$ cat src/rtl/rv_mem_arb.sv
// rv_mem_arb -- single-port RAM arbiter between the rv_core fetch port (i_*)
// and data port (d_*).
//
// Each cycle one requester is granted the RAM. Data normally wins. A fetch
// that has been denied IWAIT_MAX cycles in a row wins once. Read data comes
// back one cycle after the grant and is steered by the registered owner.
// The i_rdy/d_rdy handshakes are registered and stall the core.
//
// Build option:
//   MEM_ARB_WBUF_EN  adds a one-entry posted write buffer. A write is absorbed
//                    without taking the RAM and drains later. Reads of a
//                    buffered word stall until that word has drained.
//
// Ports:
//   clk, xreset         clock; asynchronous active-low reset
//   i_adr/i_re          fetch request     -> i_dr/i_rdy fetch response
//   d_adr/d_re/d_we/d_dw data request     -> d_dr/d_rdy data response
//   m_adr/m_re/m_we/m_dw RAM command      <- m_dr RAM read data (1-cycle latency)
module rv_mem_arb #(
    parameter int IWAIT_MAX = 4,
    parameter int AW        = 32
) (
    input  logic          clk,
    input  logic          xreset,
    input  logic [31:0]   i_adr,
    input  logic          i_re,
    output logic [31:0]   i_dr,
    output logic          i_rdy,
    input  logic [31:0]   d_adr,
    input  logic          d_re,
    input  logic [3:0]    d_we,
    input  logic [31:0]   d_dw,
    output logic [31:0]   d_dr,
    output logic          d_rdy,
    output logic [AW-1:0] m_adr,
    output logic          m_re,
    output logic [3:0]    m_we,
    output logic [31:0]   m_dw,
    input  logic [31:0]   m_dr
);

    typedef enum logic [1:0] {OWN_NONE, OWN_I, OWN_DR, OWN_DW} own_t;

    own_t          own;
    logic [3:0]    iwait;
    logic [31:0]   ilast;
    logic [AW-1:0] adr_q;      // last driven RAM address, held while idle
    logic [31:0]   dw_q;       // last driven RAM write data, held while idle

    logic          ireq, dwr, dreq, starve;
    logic          gnt_i;      // fetch owns the RAM this cycle
    logic          d_rd;       // data read issued to the RAM this cycle
    logic          d_acc;      // data request satisfied this cycle
    logic [AW-1:0] drv_adr;
    logic [3:0]    drv_we;
    logic [31:0]   drv_dw;

    assign ireq   = i_re;
    assign dwr    = |d_we;
    assign dreq   = d_re | dwr;
    assign starve = (iwait == 4'(IWAIT_MAX));

`ifdef MEM_ARB_WBUF_EN
    logic          wb_v;
    logic [AW-1:0] wb_adr;
    logic [3:0]    wb_we;
    logic [31:0]   wb_dw;
    logic          hazard, rd_req, drain_req, wb_drain, wb_cap;
    logic [AW-1:0] d_adr_w;

    assign d_adr_w = AW'(d_adr);
`endif

    // Grant and RAM drive. Grants are gated by xreset so that no access is
    // issued while reset is held, even if the core keeps requesting.
    always_comb begin
        gnt_i   = 1'b0;
        d_rd    = 1'b0;
        d_acc   = 1'b0;
        drv_adr = adr_q;
        drv_we  = 4'b0;
        drv_dw  = dw_q;
`ifdef MEM_ARB_WBUF_EN
        wb_drain  = 1'b0;
        wb_cap    = 1'b0;
        hazard    = d_re & wb_v & (d_adr_w[AW-1:2] == wb_adr[AW-1:2]);
        rd_req    = d_re & ~hazard;
        // A drain occupies the data slot. A read hitting the buffered word
        // forces the drain. Otherwise the read would wait forever, because
        // its own d_re blocks the idle-cycle drain.
        drain_req = wb_v & (hazard | dwr | (~ireq & ~d_re));
        if (xreset) begin
            gnt_i    = ireq & (starve | ~(rd_req | drain_req));
            d_rd     = rd_req & ~gnt_i;
            wb_drain = drain_req & ~gnt_i & ~d_rd;
            wb_cap   = dwr & (~wb_v | wb_drain);
        end
        d_acc = d_rd | wb_cap;
        if (wb_drain) begin
            drv_adr = wb_adr;
            drv_we  = wb_we;
            drv_dw  = wb_dw;
        end else if (d_rd) begin
            drv_adr = d_adr_w;
            drv_dw  = d_dw;
        end
`else
        if (xreset) begin
            gnt_i = ireq & (starve | ~dreq);
            d_acc = dreq & ~gnt_i;
        end
        d_rd = d_acc & d_re;
        if (d_acc) begin
            drv_adr = AW'(d_adr);
            drv_we  = d_we;
            drv_dw  = d_dw;
        end
`endif
        if (gnt_i) begin
            drv_adr = AW'(i_adr);
            drv_we  = 4'b0;
        end
    end

    assign m_adr = drv_adr;
    assign m_re  = gnt_i | d_rd;
    assign m_we  = drv_we;
    assign m_dw  = drv_dw;

    // Read steering for the access granted last cycle.
    assign i_dr = (own == OWN_I)  ? m_dr : ilast;
    assign d_dr = (own == OWN_DR) ? m_dr : 32'h0;

    always_ff @(posedge clk or negedge xreset) begin
        if (!xreset) begin
            adr_q <= '0;
            dw_q  <= '0;
            iwait <= '0;
            own   <= OWN_NONE;
            ilast <= '0;
            i_rdy <= 1'b1;
            d_rdy <= 1'b1;
        end else begin
            adr_q <= drv_adr;
            dw_q  <= drv_dw;
            if (!ireq || gnt_i)
                iwait <= '0;
            else if (!starve)
                iwait <= iwait + 4'd1;
            if (gnt_i)
                own <= OWN_I;
            else if (d_rd)
                own <= OWN_DR;
            else if (|drv_we)
                own <= OWN_DW;
            else
                own <= OWN_NONE;
            if (own == OWN_I)
                ilast <= m_dr;
            i_rdy <= ~ireq | gnt_i;
            d_rdy <= ~dreq | d_acc;
        end
    end

`ifdef MEM_ARB_WBUF_EN
    always_ff @(posedge clk or negedge xreset) begin
        if (!xreset) begin
            wb_v   <= 1'b0;
            wb_adr <= '0;
            wb_we  <= '0;
            wb_dw  <= '0;
        end else if (wb_cap) begin
            // Capturing in a drain cycle replaces the drained entry.
            wb_v   <= 1'b1;
            wb_adr <= d_adr_w;
            wb_we  <= d_we;
            wb_dw  <= d_dw;
        end else if (wb_drain) begin
            wb_v   <= 1'b0;
        end
    end
`endif

endmodule

$ cat config.mk
export PLATFORM = ihp-sg13g2
export DESIGN_NAME = rv_mem_arb
export DESIGN_NICKNAME = d
export VERILOG_FILES = /design/src/rtl/rv_mem_arb.sv
export SDC_FILE = /design/constraint.sdc
export NUM_CORES = 1
export LEC_CHECK = 0
export ABC_CLOCK_PERIOD_IN_PS = 3130
export BUFFER_PORTS_ARGS = -buffer_cell sg13g2_buf_2
export CELL_PAD_IN_SITES_DETAIL_PLACEMENT = 0
export CELL_PAD_IN_SITES_GLOBAL_PLACEMENT = 1
export CORE_ASPECT_RATIO = 2
export CORE_MARGIN = 22
export CORE_UTILIZATION = 41
export CTS_BUF_LIST = sg13g2_buf_2 sg13g2_buf_4 sg13g2_buf_8
export CTS_CLUSTER_SIZE = 5
export DETAILED_ROUTE_END_ITERATION = 10
export PLACE_DENSITY = 0.89
export SYNTH_ARGS = -nofsm -noshare
export SYNTH_HDL_FRONTEND = slang
export SYNTH_SLANG_ARGS = --single-unit
$ cat constraint.sdc
create_clock -name clk -period 3.13 [get_ports clk]
set_input_delay 0.626 -clock clk [delete_from_list [all_inputs] [get_ports clk]]
set_output_delay 0.626 -clock clk [all_outputs]
set_load 0.02 [all_outputs]
$ cat ihp-sg13g2_excerpts/config.mk
# Excerpt of ihp-sg13g2/config.mk
# A value set with ?= is a default, which the design's own settings replace.
export DONT_USE_CELLS += \
sg13g2_lgcp_1 \
sg13g2_sighold \
sg13g2_slgcp_1 \
sg13g2_dfrbp_2
export MIN_ROUTING_LAYER    ?= Metal2
export MAX_ROUTING_LAYER    ?= Metal5
$ cat ihp-sg13g2_excerpts/tech.lef
# Excerpt of ihp-sg13g2/lef/sg13g2_tech.lef
LAYER Metal1
  TYPE ROUTING ;
  DIRECTION HORIZONTAL ;
  PITCH 0.42 ;
  WIDTH 0.16 ;
END Metal1
LAYER Metal2
  TYPE ROUTING ;
  DIRECTION VERTICAL ;
  PITCH 0.48 ;
  WIDTH 0.20 ;
END Metal2
LAYER Metal3
  TYPE ROUTING ;
  DIRECTION HORIZONTAL ;
  PITCH 0.42 ;
  WIDTH 0.20 ;
END Metal3
LAYER Metal4
  TYPE ROUTING ;
  DIRECTION VERTICAL ;
  PITCH 0.48 ;
  WIDTH 0.20 ;
END Metal4
LAYER Metal5
  TYPE ROUTING ;
  DIRECTION HORIZONTAL ;
  PITCH 0.42 ;
  WIDTH 0.20 ;
END Metal5
# Excerpt of ihp-sg13g2/lef/sg13g2_stdcell.lef
SITE CoreSite
  CLASS CORE ;
  SIZE 0.48 BY 3.78 ;
END CoreSite
$ cat ihp-sg13g2_excerpts/setRC.tcl
# Excerpt of ihp-sg13g2/setRC.tcl
# Resistance in kohm and capacitance in pF, per um of wire. Final timing uses extracted values instead.
set_layer_rc -layer Metal2 -resistance 2.53519E-03 -capacitance 1.69121E-04
set_layer_rc -layer Metal3 -resistance 1.54329E-03 -capacitance 1.82832E-04
set_layer_rc -layer Metal4 -resistance 6.31424E-04 -capacitance 1.66454E-04
set_layer_rc -layer Metal5 -resistance 6.84051E-04 -capacitance 8.57431E-05
set_wire_rc -signal -resistance 2.07259E-03 -capacitance 1.73072E-04
set_wire_rc -clock -resistance 2.48603E-03 -capacitance 1.44812E-04
$ cat ihp-sg13g2_excerpts/cells.lib
/* Parts of the Liberty data used for synthesis and timing (excerpt, values as in the source).
   Cells: for some kinds of gate, the type with the most instances after synthesis of run 1. Some
   cells of the worst setup path after layout of run 1 are included. Some of that path's arcs have
   their delay table, with only the index points near the path's slews and loads. Of an arc's
   conditions, only those that set its delay on the path are kept. Further tables are examples, with
   their first few index points only. Other cells, attributes and tables are omitted. */
/* ihp-sg13g2/lib/sg13g2_stdcell_typ_1p20V_25C.lib */
library (sg13g2_stdcell_typ_1p20V_25C) {
  delay_model : table_lookup;
  capacitive_load_unit (1,pf);
  leakage_power_unit : "1pW";
  time_unit : "1ns";
  voltage_unit : "1V";
  nom_temperature : 25;
  nom_voltage : 1.2;
  operating_conditions (sg13g2_stdcell_typ_1p20V_25C) {
    process : 1;
    temperature : 25;
    voltage : 1.2;
  }
  power_lut_template (POWER_7x7ds1) {
    variable_1 : input_transition_time;
    variable_2 : total_output_net_capacitance;
  }
  lu_table_template (TIMING_DELAY_7x7ds1) {
    variable_1 : input_net_transition;
    variable_2 : total_output_net_capacitance;
  }
  power_lut_template (passive_POWER_7x1ds1) {
    variable_1 : input_transition_time;
  }
  cell (sg13g2_and2_1) {
    area : 9.072;
    cell_leakage_power : 137.61;
    pin (X) {
      direction : "output";
      function : "(A*B)";
      max_capacitance : 0.3;
    }
    pin (A) {
      direction : "input";
      capacitance : 0.00254256;
    }
    pin (B) {
      direction : "input";
      capacitance : 0.00253612;
    }
  }
  cell (sg13g2_buf_1) {
    area : 7.2576;
    cell_leakage_power : 110.317;
    pin (X) {
      direction : "output";
      function : "A";
      max_capacitance : 0.3;
    }
    pin (A) {
      direction : "input";
      capacitance : 0.00226339;
    }
  }
  cell (sg13g2_buf_2) {
    area : 9.072;
    pin (X) {
      direction : "output";
      function : "A";
      max_capacitance : 0.6;
      timing () {
        related_pin : "A";
        timing_sense : positive_unate;
        timing_type : combinational;
        cell_rise (TIMING_DELAY_7x7ds1) {
          index_1 ("0.174, 0.3294, 0.6408");
          index_2 ("0.001, 0.0468");
          values ( \
            "0.117733, 0.190429", \
            "0.152792, 0.229717", \
            "0.200937, 0.287749" \
          );
        }
      }
    }
    pin (A) {
      direction : "input";
      capacitance : 0.00261926;
    }
  }
  cell (sg13g2_dfrbpq_1) {
    area : 48.9888;
    cell_leakage_power : 510.516;
    pin (Q) {
      direction : "output";
      function : "IQ";
      max_capacitance : 0.3;
    }
    pin (CLK) {
      direction : "input";
      capacitance : 0.00276968;
      internal_power () {
        rise_power (passive_POWER_7x1ds1) {
          index_1 ("0.0186, 0.0966, 0.174");
          values ( \
            "0.0110468, 0.0106605, 0.0106869" \
          );
        }
      }
    }
    pin (D) {
      direction : "input";
      capacitance : 0.00141962;
    }
    pin (RESET_B) {
      direction : "input";
      capacitance : 0.00508666;
    }
    ff (IQ,IQN) {
      clear : "RESET_B'";
      clocked_on : "CLK";
      next_state : "D";
    }
  }
  cell (sg13g2_mux2_1) {
    area : 18.144;
    cell_leakage_power : 246.339;
    pin (X) {
      direction : "output";
      function : "(!S*A0)+(S*A1)";
      max_capacitance : 0.3;
      timing () {
        related_pin : "S";
        timing_sense : negative_unate;
        timing_type : combinational;
        when : "(A0 * !A1)";
        cell_fall (TIMING_DELAY_7x7ds1) {
          index_1 ("0.174, 0.3294");
          index_2 ("0.001, 0.0234");
          values ( \
            "0.193266, 0.259153", \
            "0.223782, 0.289763" \
          );
        }
      }
      internal_power () {
        related_pin : "S";
        rise_power (POWER_7x7ds1) {
          index_1 ("0.0186, 0.0966, 0.174");
          index_2 ("0.001, 0.0234");
          values ( \
            "0.00907677, 0.00945737", \
            "0.00898543, 0.00934673", \
            "0.00895423, 0.00924473" \
          );
        }
      }
    }
    pin (A0) {
      direction : "input";
      capacitance : 0.00278055;
    }
    pin (A1) {
      direction : "input";
      capacitance : 0.00288461;
    }
    pin (S) {
      direction : "input";
      capacitance : 0.00505031;
    }
  }
  cell (sg13g2_nand2_2) {
    area : 10.8864;
    pin (Y) {
      direction : "output";
      function : "!(A*B)";
      max_capacitance : 0.6;
      timing () {
        related_pin : "B";
        timing_sense : negative_unate;
        timing_type : combinational;
        cell_fall (TIMING_DELAY_7x7ds1) {
          index_1 ("0.0966, 0.174, 0.3294, 0.6408");
          index_2 ("0.001, 0.0468");
          values ( \
            "0.0573555, 0.170153", \
            "0.0707263, 0.201703", \
            "0.0874377, 0.253501", \
            "0.109149, 0.33448" \
          );
        }
      }
    }
    pin (A) {
      direction : "input";
      capacitance : 0.00559162;
    }
    pin (B) {
      direction : "input";
      capacitance : 0.00571313;
    }
  }
  cell (sg13g2_nor2_1) {
    area : 7.2576;
    cell_leakage_power : 82.9235;
    pin (Y) {
      direction : "output";
      function : "!(A+B)";
      max_capacitance : 0.3;
    }
    pin (A) {
      direction : "input";
      capacitance : 0.00304068;
    }
    pin (B) {
      direction : "input";
      capacitance : 0.00291906;
    }
  }
  cell (sg13g2_nor4_2) {
    area : 21.7728;
    pin (Y) {
      direction : "output";
      function : "!(A+B+C+D)";
      max_capacitance : 0.6;
      timing () {
        related_pin : "A";
        timing_sense : negative_unate;
        timing_type : combinational;
        cell_rise (TIMING_DELAY_7x7ds1) {
          index_1 ("0.0186, 0.0966");
          index_2 ("0.001, 0.0468, 0.078");
          values ( \
            "0.111204, 0.386114, 0.570494", \
            "0.13666, 0.41212, 0.597162" \
          );
        }
      }
    }
    pin (A) {
      direction : "input";
      capacitance : 0.00575888;
    }
    pin (B) {
      direction : "input";
      capacitance : 0.00571716;
    }
    pin (C) {
      direction : "input";
      capacitance : 0.00567206;
    }
    pin (D) {
      direction : "input";
      capacitance : 0.00553397;
    }
  }
}
Use of the excerpt's cells after synthesis of run 1
{"cell": "dfrbpq_1", "n": 104, "area_um2": 5094.8}
{"cell": "nor2_1", "n": 73, "area_um2": 529.8}
{"cell": "mux2_1", "n": 64, "area_um2": 1161.2}
{"cell": "and2_1", "n": 34, "area_um2": 308.4}
{"cell": "buf_1", "n": 33, "area_um2": 239.5}
{"cell": "buf_2", "n": 9, "area_um2": 81.6}
{"cell": "nor4_2", "n": 1, "area_um2": 21.8}
{"cell": "nand2_2", "n": 1, "area_um2": 10.9}
{"cell": "other types (16)", "n": 198, "area_um2": 2077.5}
{"cell": "total", "n": 517, "area_um2": 9525.6}

Cell delays on the worst setup path of the routed design of run 1
Loads are pin plus wire capacitance. Wire resistance can move a delay away from a plain table lookup.
{"block": "layout_path_start", "path_type": "in2out", "input_arrival_ns": 0.6260}
{"cell": "buf_2", "pins": "A->X", "edge_in_out": "fall->fall", "wire_delay_in_ns": 0.0000, "in_slew_ns": 0.0001, "load_pF": 0.0112, "cell_delay_ns": 0.0660}
{"cell": "nor4_2", "pins": "A->Y", "edge_in_out": "fall->rise", "wire_delay_in_ns": 0.0001, "in_slew_ns": 0.0289, "load_pF": 0.0219, "cell_delay_ns": 0.2398}
{"cell": "nand2_2", "pins": "B->Y", "edge_in_out": "rise->fall", "wire_delay_in_ns": 0.0003, "in_slew_ns": 0.2338, "load_pF": 0.0298, "cell_delay_ns": 0.1677}
{"cell": "nand3_1", "pins": "B->Y", "edge_in_out": "fall->rise", "wire_delay_in_ns": 0.0003, "in_slew_ns": 0.1248, "load_pF": 0.0441, "cell_delay_ns": 0.2086}
{"cell": "buf_2", "pins": "A->X", "edge_in_out": "rise->rise", "wire_delay_in_ns": 0.0013, "in_slew_ns": 0.1991, "load_pF": 0.0370, "cell_delay_ns": 0.1807}
{"cell": "buf_8", "pins": "A->X", "edge_in_out": "rise->rise", "wire_delay_in_ns": 0.0006, "in_slew_ns": 0.0874, "load_pF": 0.0062, "cell_delay_ns": 0.0913}
{"cell": "buf_1", "pins": "A->X", "edge_in_out": "rise->rise", "wire_delay_in_ns": 0.0000, "in_slew_ns": 0.0202, "load_pF": 0.0603, "cell_delay_ns": 0.2179}
{"cell": "mux2_1", "pins": "S->X", "edge_in_out": "rise->fall", "wire_delay_in_ns": 0.0021, "in_slew_ns": 0.2498, "load_pF": 0.0103, "cell_delay_ns": 0.2355}
{"cell": "buf_2", "pins": "A->X", "edge_in_out": "fall->fall", "wire_delay_in_ns": 0.0002, "in_slew_ns": 0.0548, "load_pF": 0.0244, "cell_delay_ns": 0.1093}
{"block": "layout_path_end", "arrival_time_ns": 2.1482, "required_time_ns": 2.5040, "setup_slack_ns": 0.3558}

==> qor.yml, run 1 <==
outcome:
  status: "finished with violations"
  violations: "max-fanout violations"
synthesis:
  ys_types: 24
  synth_area_per_cell_um2: 18.4
  synth_compound_area_frac: 0.0486
  syn_nets: 653
  synth-seq-cells: 104
  syn_inst: 517
  muxShareOfSynthArea: 0.122
  synth_xor_area_frac: 0.00457
  yosys_warnings: 1
  syn_area_um2: 9530
  synth_comb_area_leader: "simple AND/OR/NAND/NOR gates"
  yosys.area_share.simple: 0.236
  ys_seq_area_frac: 0.535
global_routing:
  grt_overflow_total: 0
  track_usage: 0.0916
  grt_max_degree: 17
  grt_pass1_vias: 5352
  antenna_found_initial: 0
  grt_pass1_wl_um: 39900
clock_tree:
  cts.path.max_buffers: 2
  clk_pin_slew_worst_paths_ns: 0.03
  clock_latency_ns: 0.24
  hold_buffers: 0
  root_buffer: "buf_8"
  postCtsSetupBuffers: 0
  cts.sink_count: 104
  htree_levels: 4
  cts_buffers: 17
  cts-resized-gates: 0
  cts_tree: "built"
route:
  vias: 5069
  vias_per_cell: 5.96
  drtPass1Iterations: 4
  wl_per_cell_um: 31.2
  drt_iter0_drc: 327
  wl_metal2_um: 11600
  drt-total-wl_um: 26500
  drc: 0
  wl_metal3_um: 14600
  metal4_length_um: 393
  ant_nets: 0
  highest_layer: "Metal4"
setup_path:
  rrSetupSlack_ns: 1.51
  startpoint_type: "input pin"
  worstRegToRegCells: 7
  crit_required_ns: 2.50
  worst_setup_path_end_kind: "primary output"
  regToRegEndpoint: "adr_q[15]"
  crit_type: "input pin to primary output"
  arrival_ns: 2.15
  worstPathMaxFanout: 8
  r2r-start: "iwait[2]"
sta:
  drv_slew: 0
  clock_skew_ns: 0.0117
  fin_tns_setup_ns: 0
  relSlewSlack: 0.852
  post-route-period-util: 0.886
  min_period_ns: 2.77
  rsz0062_at_grt: "no"
  hold_viol_final: 0
  drv_fanout: 1
  max_freq_mhz: 360
  whs_ns: 0.321
  timing.final.setup_violations: 0
  tightest_slew_ns: 0.371
die:
  taps: 0
  core_area_um2: 22800
  start_util: 0.419
  die-area_um2: 39400
  io_pins: 271
  die_y_um: 260
  die_w_um: 152
  rows: 56
finish:
  multiInputGateArea_um2: 3910
  antennaDiodeCount: 0
  nFillCells: 1274
  finalNonFillerCells: 850
  area_delta_synth_final_pct: 32.5
  final_nets: 980
  regArea_um2: 5090
  fin_area_um2: 12600
  drive_gt1_frac: 0.348
placed_design:
  dp_cells: 825
  dpl.hpwl_um: 23000
  placed_area_um2: 12200
  gp_congestion: 0.664
  port_buffers: 270
power:
  leakage_nw: 710
  pwr_density_cell_nw_per_um2: 277
  max-vdd-ir-drop_uv: 2680
worst_hold_path:
  min-delay-start: "dw_q[2]"
  hold_path_class: "flip-flop to flip-flop"
  hold_end: "dw_q[2]"
  holdPathStages: 1
job:
  drv_cap: 0
-- synth_stat cells --
library cell | instances | area, um2
buf_4 | 3 | 43.5
and2_1 | 34 | 308
nand2b_1 | 1 | 9.07
buf_1 | 33 | 240
buf_8 | 4 | 94.3
xor2_1 | 2 | 29.0
dfrbpq_1 | 104 | 5090
o21ai_1 | 3 | 27.2
nand3_1 | 3 | 27.2
inv_1 | 11 | 59.9
nor3_1 | 65 | 590
nor2b_1 | 3 | 27.2
nand2_1 | 2 | 14.5
nor2_1 | 73 | 530
nor4_1 | 64 | 697
nand2_2 | 1 | 10.9
nor4_2 | 1 | 21.8
a22oi_1 | 1 | 10.8
a21o_1 | 32 | 406
buf_2 | 9 | 81.6
xnor2_1 | 1 | 14.5
mux2_1 | 64 | 1160
or2_1 | 1 | 9.07
a21oi_1 | 2 | 18.1
-- where the power goes --
| part | switching, mW | total (mW) | internal [mW] |
|---|---|---|---|
| sequential | 0.0434 | 2.06 | 2.02 |
| combinational | 0.398 | 0.702 | 0.304 |
| clock | 0.323 | 0.727 | 0.404 |
-- state kept, by name (all words and copies together), names as in the netlist --
name,cells
d_rdy,1
adr_q,32
dw_q,32
own,2
iwait,4
ilast,32
i_rdy,1
-- layer usage --
metal   global-route usage  up-vias
Metal1                   -     2574
Metal2               0.198     2413
Metal3               0.170       82
Metal4            0.000230        0
Metal5                   0        -
-- placed cells by master (no fill, tap or decap) --
master    instances
o21ai_1           3
nand2_2           1
xnor2_1           1
nor4_2            1
a21oi_1           2
nand3_1           3
a21o_1           32
nand2b_1          1
a22oi_1           1
buf_4             1
nand2_1           2
or2_1             1
nor2_1           73
inv_1            19
dfrbpq_1        104
buf_2           275
and2_1           34
buf_8            18
nor2b_1           3
nor3_1           65
mux2_1           64
xor2_1            2
buf_1            80
nor4_1           64
-- metrics by stage --
step           worst slack [ns]  total power, mW   util
2_1_floorplan             0.945             2.44      -
3_3_place_gp              0.560             2.76  0.535
3_5_place_dp              0.325             2.78  0.535
4_1_cts                   0.324             3.51  0.555
5_1_grt                   0.184             3.62  0.555
6_report                  0.356             3.49  0.555
-- worst max path at each step --
stage,slack (ns),startpoint,endpoint,depth (start not counted)
6_report,0.36,d_we[2],m_dw[29],9
5_1_grt,0.18,d_we[2],m_dw[23],9
4_1_cts,0.32,d_we[2],m_dw[23],9
3_5_place_dp,0.32,d_we[2],m_dw[30],9
3_3_place_gp,0.56,d_we[2],m_adr[26],9
2_1_floorplan,0.94,d_we[2],m_adr[25],6
-- kinds of logic after synthesis --
group | count (synthesis)
and+or+nand+nor | 248
DFF | 104
muxes | 64
buffers and inverters | 60
AOI/OAI and AO/OA | 38
xor gates and xnor gates | 3
-- final cells by class --
class / count / share of cell area
Sequential cell: 104 / 0.404
Multi-Input combinational cell: 353 / 0.310
Timing Repair Buffer: 357 / 0.247
Clock buffer: 17 / 0.0318
Inverter: 11 / 0.00474
Clock inverter: 8 / 0.00345
-- critical path: stages --
cell and delay (ns):
buf_2 0.07, nor4_2 0.24, nand2_2 0.17, nand3_1 0.21, buf_2 0.18, buf_8 0.09, buf_1 0.22, mux2_1 0.24
buf_2 0.11
Power figures use the tool's default switching activity.
==> run 2: changes to the inputs <==
ABC_AREA = 1   (was not set)
CORE_UTILIZATION = 40   (was 41)
==> run 2 against run 1 <==
  * The flow still finishes with violations (max-fanout violations)
  * Flip-flop and latch count is the same
  * Largest cell class unchanged
  * Sequential power is essentially flat
  * Register-to-register slack gained 0.06 ns
  * Die area shrank 0.72%
  * Critical path depth grew 3
  * Fmax grew 3.9%
  * Count of clock-buffer cells in the layout is the same
  * Highest routed layer unchanged
  * Critical path type unchanged
==> qor.yml, run 2 <==
outcome:
  status: "finished with violations"
  violations: "max-fanout violations"
sta:
  timing.final.setup_violations: 0
  post-route-period-util: 0.853
  relSlewSlack: 0.881
  fin_tns_setup_ns: 0
  tightest_slew_ns: 0.298
  max_freq_mhz: 375
  clock_skew_ns: 0.00848
  rsz0062_at_grt: "no"
  min_period_ns: 2.67
  hold_viol_final: 0
  setup_ws_ns: 0.461
  drv_fanout: 1
  drv_slew: 0
synthesis:
  ys_types: 25
  yosys.area.top_type: "dfrbpq_1"
  yosys_warnings: 1
  syn_area_um2: 9210
  syn_inst: 535
  synth_top_cells_by_area: "dfrbpq_1 55%, nand2_1 7.9%, mux2_1 6.3%"
  synth_area_per_cell_um2: 17.2
  synth_ff_type: "dfrbpq_1"
  syn_nets: 671
  yosysMostFrequentCell: "dfrbpq_1"
  ys_seq_area_frac: 0.553
  synth-seq-cells: 104
  ys_top_cells_by_count: "104 x dfrbpq_1, 100 x nand2_1, 73 x inv_1"
  synth_top_area_frac: 0.553
clock_tree:
  clk_pin_slew_worst_paths_ns: 0.03
  cts.sink_count: 104
  cts_tree: "built"
  postCtsSetupBuffers: 0
  htree_levels: 4
  cts_buffers: 17
  hold_buffers: 0
  clock_latency_ns: 0.23
  root_buffer: "buf_8"
  cts-resized-gates: 0
  cts.path.max_buffers: 2
power:
  p_int_mw: 2.67
  clkPwrFrac: 0.213
  seq_power_share: 0.599
  sw_frac_of_total: 0.211
  pwr_density_cell_nw_per_um2: 281
  leakage_nw: 727
  combPwrFrac: 0.188
  max-vdd-ir-drop_uv: 4870
  switching_power_uw: 714
die:
  die-area_um2: 39100
  start_util: 0.406
  die_y_um: 259
  io_pins: 271
  core_area_um2: 22700
  taps: 0
  die_w_um: 151
  rows: 56
placed_design:
  gp_congestion: 0.623
  dp_slack_ns: 0.437
  port_buffers: 270
  dpl.hpwl_um: 20900
job:
  drv_cap: 0
route:
  drc: 0
  vias: 4533
  drtPass1Iterations: 4
  ant_nets: 0
  drt_iter0_drc: 152
  drt-total-wl_um: 24300
  wl_per_cell_um: 28.3
  vias_per_cell: 5.26
finish:
  largestRegisters: "adr_q x32, dw_q x32, ilast x32"
  final_common_cell: "buf_2"
  antennaDiodeCount: 0
  drive_gt1_frac: 0.367
  nFillCells: 1352
  layout_common_cells: "273 x buf_2, 104 x dfrbpq_1, 100 x nand2_1"
  final_nets: 991
  area_delta_synth_final_pct: 30.7
setup_path:
  worstPathMaxFanout: 8
  crit_required_ns: 2.50
  arrival_ns: 2.04
  startpoint_type: "input pin"
  worst_setup_path_end_kind: "primary output"
  crit_type: "input pin to primary output"
global_routing:
  grt_max_degree: 17
  antenna_found_initial: 0
  grt_pass1_wl_um: 35600
  track_usage: 0.0846
  grt_pass1_vias: 4667
  grt_overflow_total: 0
worst_hold_path:
  hold_path_class: "flip-flop to flip-flop"
-- run 2: cell count changes in the layout (fill, tap and decap cells not counted), sizes merged, moves of 33 or more --
| cell | before | now |
|---|---|---|
| and2 | 34 | 1 |
| inv | 19 | 83 |
| nand2 | 3 | 102 |
| nand2b | 1 | 35 |
| nand3 | 3 | 39 |
| nor2 | 73 | 37 |
| nor3 | 65 | 0 |
| nor4 | 65 | 0 |
-- run 2: worst paths after layout --
path                            from        end  slack, ns  depth (start not counted)
setup / recovery                d_re  m_adr[24]       0.46                         12
setup reg to reg            iwait[0]    dw_q[7]       1.57                          8
hold / removal             ilast[26]  ilast[26]       0.30                          2
hold reg to reg            ilast[26]  ilast[26]       0.30                          2
max in group asynchronous     xreset   dw_q[22]       1.25                          7
min in group asynchronous     xreset     own[0]       0.66                          1
-- run 2: power by group through the flow --
stage	Sequential, mW	Clock [mW]	Combinational [mW]
after floorplan	2.04	0	0.364
after global placement	2.04	0	0.638
after detailed placement	2.04	0	0.643
after CTS	2.03	0.741	0.645
after global routing	2.03	0.789	0.694
final	2.03	0.722	0.637
-- run 2: kinds of logic after synthesis --
| group | Yosys count | share of synthesized area |
|---|---|---|
| AND/OR/NAND/NOR | 252 | 0.242 |
| multiplexers | 32 | 0.0631 |
| flip-flops | 104 | 0.553 |
| AO/OA/AOI/OAI | 33 | 0.0329 |
| XOR/XNOR | 1 | 0.00158 |
| buffers and inverters | 113 | 0.107 |
-- run 2: stage by stage --
| step | power, mW | instance area, um2 | hold slack, ns | cells | utilization |
|---|---|---|---|---|---|
| CTS | 3.41 | 12000 | 0.300 | 861 | 0.531 |
| finish | 3.39 | 12000 | 0.298 | 861 | 0.531 |
| global route | 3.52 | 12000 | 0.315 | 861 | 0.531 |
| detailed placement | 2.69 | 11600 | 0.291 | 836 | 0.512 |
| global placement | 2.68 | 11600 | 0.285 | 836 | 0.512 |
| floorplan | 2.40 | 9210 | 0.315 | 535 | - |
-- run 2: per-layer routing --
layer | GRT usage | wire, um | vias to the layer above
Metal1 | - | - | 2420
Metal2 | 0.203 | 12000 | 2048
Metal3 | 0.141 | 11800 | 65
Metal4 | 0.00300 | 467 | 0
Metal5 | 0 | 0 | -
-- run 2: cell type report --
type	instances	area [um2]	share of cell area
clock buffers	17	401	0.0333
clock inverters	8	43.5	0.00362
inverters	75	415	0.0345
multi-input cells	318	3120	0.260
flip-flops and latches	104	5090	0.423
repair buffers	339	2960	0.246
-- run 2: worst max-delay path, stage by stage --
cell	delay (ns)
buf_2	0.08
nor2_1	0.04
nand3_1	0.07
buf_1	0.14
buf_1	0.16
buf_1	0.16
buf_1	0.15
buf_1	0.20
nand4_1	0.15
nand3_1	0.07
nand2_1	0.07
buf_2	0.12
==> run 3: changes to the inputs <==
ABC_CLOCK_PERIOD_IN_PS = 3040   (was 3130)
CORE_UTILIZATION = 37   (was 40)
GPL_TIMING_DRIVEN = 0   (was not set)
PLACE_DENSITY = 0.83   (was 0.89)
clock period = 3.04 ns   (was 3.13 ns; I/O delays follow)
==> run 3 against run 2 <==
  * Cell count grew 2.1%
  * Flip-flop and latch count is the same
  * Final area grew 3.7%
  * Sequential power grew 3%
  * Non-clock buffer count grew 18
  * Register-to-register slack lost 0.12 ns
  * Die area grew 6.2%
  * Clock skew shrank 0.0045 ns
  * Count of clock-buffer cells in the layout is the same
  * Largest power group unchanged
  * The flow still finishes with violations (max-fanout violations)
  * Combinational power grew 8.9%
  * Critical path type unchanged
==> qor.yml, run 3 (synthesized netlist as in run 2, its figures left out) <==
placed_design:
  dp_slack_ns: -0.564
  dp_cells: 855
  dpl.hpwl_um: 22900
  port_buffers: 270
  gp_congestion: 0.604
  placed_area_um2: 12000
clock_tree:
  cts.path.max_buffers: 2
  root_buffer: "buf_8"
  cts.sink_count: 104
  cts-resized-gates: 9
  clock_latency_ns: 0.23
  cts_tree: "built"
  hold_buffers: 0
  cts_buffers: 17
  postCtsSetupBuffers: 0
  htree_levels: 4
  clk_pin_slew_worst_paths_ns: 0.03
sta:
  setup_ws_ns: 0.244
  min_period_ns: 2.80
  drv_fanout: 1
  max_freq_mhz: 358
  drv_slew: 0
  hold_viol_final: 0
  relSlewSlack: 0.895
  whs_ns: 0.296
  post-route-period-util: 0.920
  rsz0062_at_grt: "no"
  tightest_slew_ns: 0.264
  timing.final.setup_violations: 0
  clock_skew_ns: 0.00397
route:
  ant_nets: 0
  vias_per_cell: 5.27
  wl_per_cell_um: 30.6
  vias: 4633
  drt_iter0_drc: 202
  drt-total-wl_um: 26900
  drc: 0
  drtPass1Iterations: 4
finish:
  largestRegisters: "adr_q x32, dw_q x32, ilast x32"
  fin_area_um2: 12500
  drive_gt1_frac: 0.385
  nFillCells: 1498
  layout_common_cells: "281 x buf_2, 104 x dfrbpq_1, 100 x nand2_1"
  area_delta_synth_final_pct: 35.6
  final_common_cell: "buf_2"
  final_nets: 1009
  antennaDiodeCount: 0
  finalNonFillerCells: 879
worst_hold_path:
  holdPathStages: 2
  hold_path_class: "flip-flop to flip-flop"
global_routing:
  grt_pass1_wl_um: 38100
  track_usage: 0.0864
  grt_overflow_total: 0
  grt_pass1_vias: 4849
  antenna_found_initial: 0
  grt_max_degree: 17
die:
  io_pins: 271
  rows: 58
  die-area_um2: 41500
  die_w_um: 156
  core_area_um2: 24400
  start_util: 0.377
  taps: 0
  die_y_um: 267
outcome:
  violations: "max-fanout violations"
  status: "finished with violations"
setup_path:
  rrSetupSlack_ns: 1.45
  arrival_ns: 2.19
  worstRegToRegCells: 12
  crit_type: "input pin to primary output"
  worst_setup_path_end_kind: "primary output"
  startpoint_type: "input pin"
  crit_required_ns: 2.43
  worstPathMaxFanout: 8
power:
  leakage_nw: 813
  max-vdd-ir-drop_uv: 8140
  pwr_density_cell_nw_per_um2: 284
job:
  drv_cap: 0
## run 3: cell types whose count changed in the layout (fill, tap and decap cells not counted)
cell	previous run	this run
buf_4	0	6
buf_8	17	19
buf_2	273	281
buf_16	0	6
buf_1	66	62
## run 3: layout make-up
class | instances | area (um2) | area share
flip-flops and latches | 104 | 5090 | 0.408
multi-input cells | 318 | 3120 | 0.250
repair buffers | 319 | 2830 | 0.227
plain buffers | 38 | 572 | 0.0458
inverters | 75 | 415 | 0.0333
clock buffers | 17 | 401 | 0.0321
clock inverters | 8 | 43.5 | 0.00349
## run 3: final timing paths
kind	start	to
worst min register to register	ilast[26]	ilast[26]
max in group asynchronous	xreset	dw_q[8]
min in group asynchronous	xreset	iwait[2]
worst max-delay path	xreset	m_dw[30]
worst max register to register	iwait[0]	dw_q[30]
worst min-delay path	ilast[26]	ilast[26]
## run 3: critical path, stage by stage
cell	delay, ns
buf_2	0.11
buf_4	0.15
buf_4	0.14
buf_4	0.11
buf_2	0.12
nand3_1	0.10
buf_4	0.10
buf_16	0.08
buf_4	0.13
buf_16	0.10
buf_2	0.14
mux2_1	0.18
buf_2	0.11
## run 3: layer usage
| metal | routed length [um] | part of all wire | vias up | global-route usage |
|---|---|---|---|---|
| Metal5 | 0 | 0 | - | 0 |
| Metal2 | 13300 | 0.49 | 2105 | 0.208 |
| Metal3 | 13000 | 0.48 | 55 | 0.143 |
| Metal4 | 614 | 0.023 | 0 | 0.00152 |
| Metal1 | - | - | 2473 | - |
## run 3: where the power goes
| group | switching (mW) | internal (mW) |
|---|---|---|
| clock | 0.348 | 0.416 |
| sequential | 0.0285 | 2.06 |
| combinational | 0.391 | 0.303 |
| total | 0.767 | 2.78 |
## run 3: metrics by stage
| stage | TNS (ns) | utilization | total power [mW] |
|---|---|---|---|
| after CTS | 0 | 0.511 | 3.57 |
| after global placement | -26.56 | 0.477 | 2.78 |
| final | 0 | 0.511 | 3.54 |
| after global routing | 0 | 0.511 | 3.68 |
| after floorplan | 0 | - | 2.47 |
| after detailed placement | -17.66 | 0.492 | 2.80 |
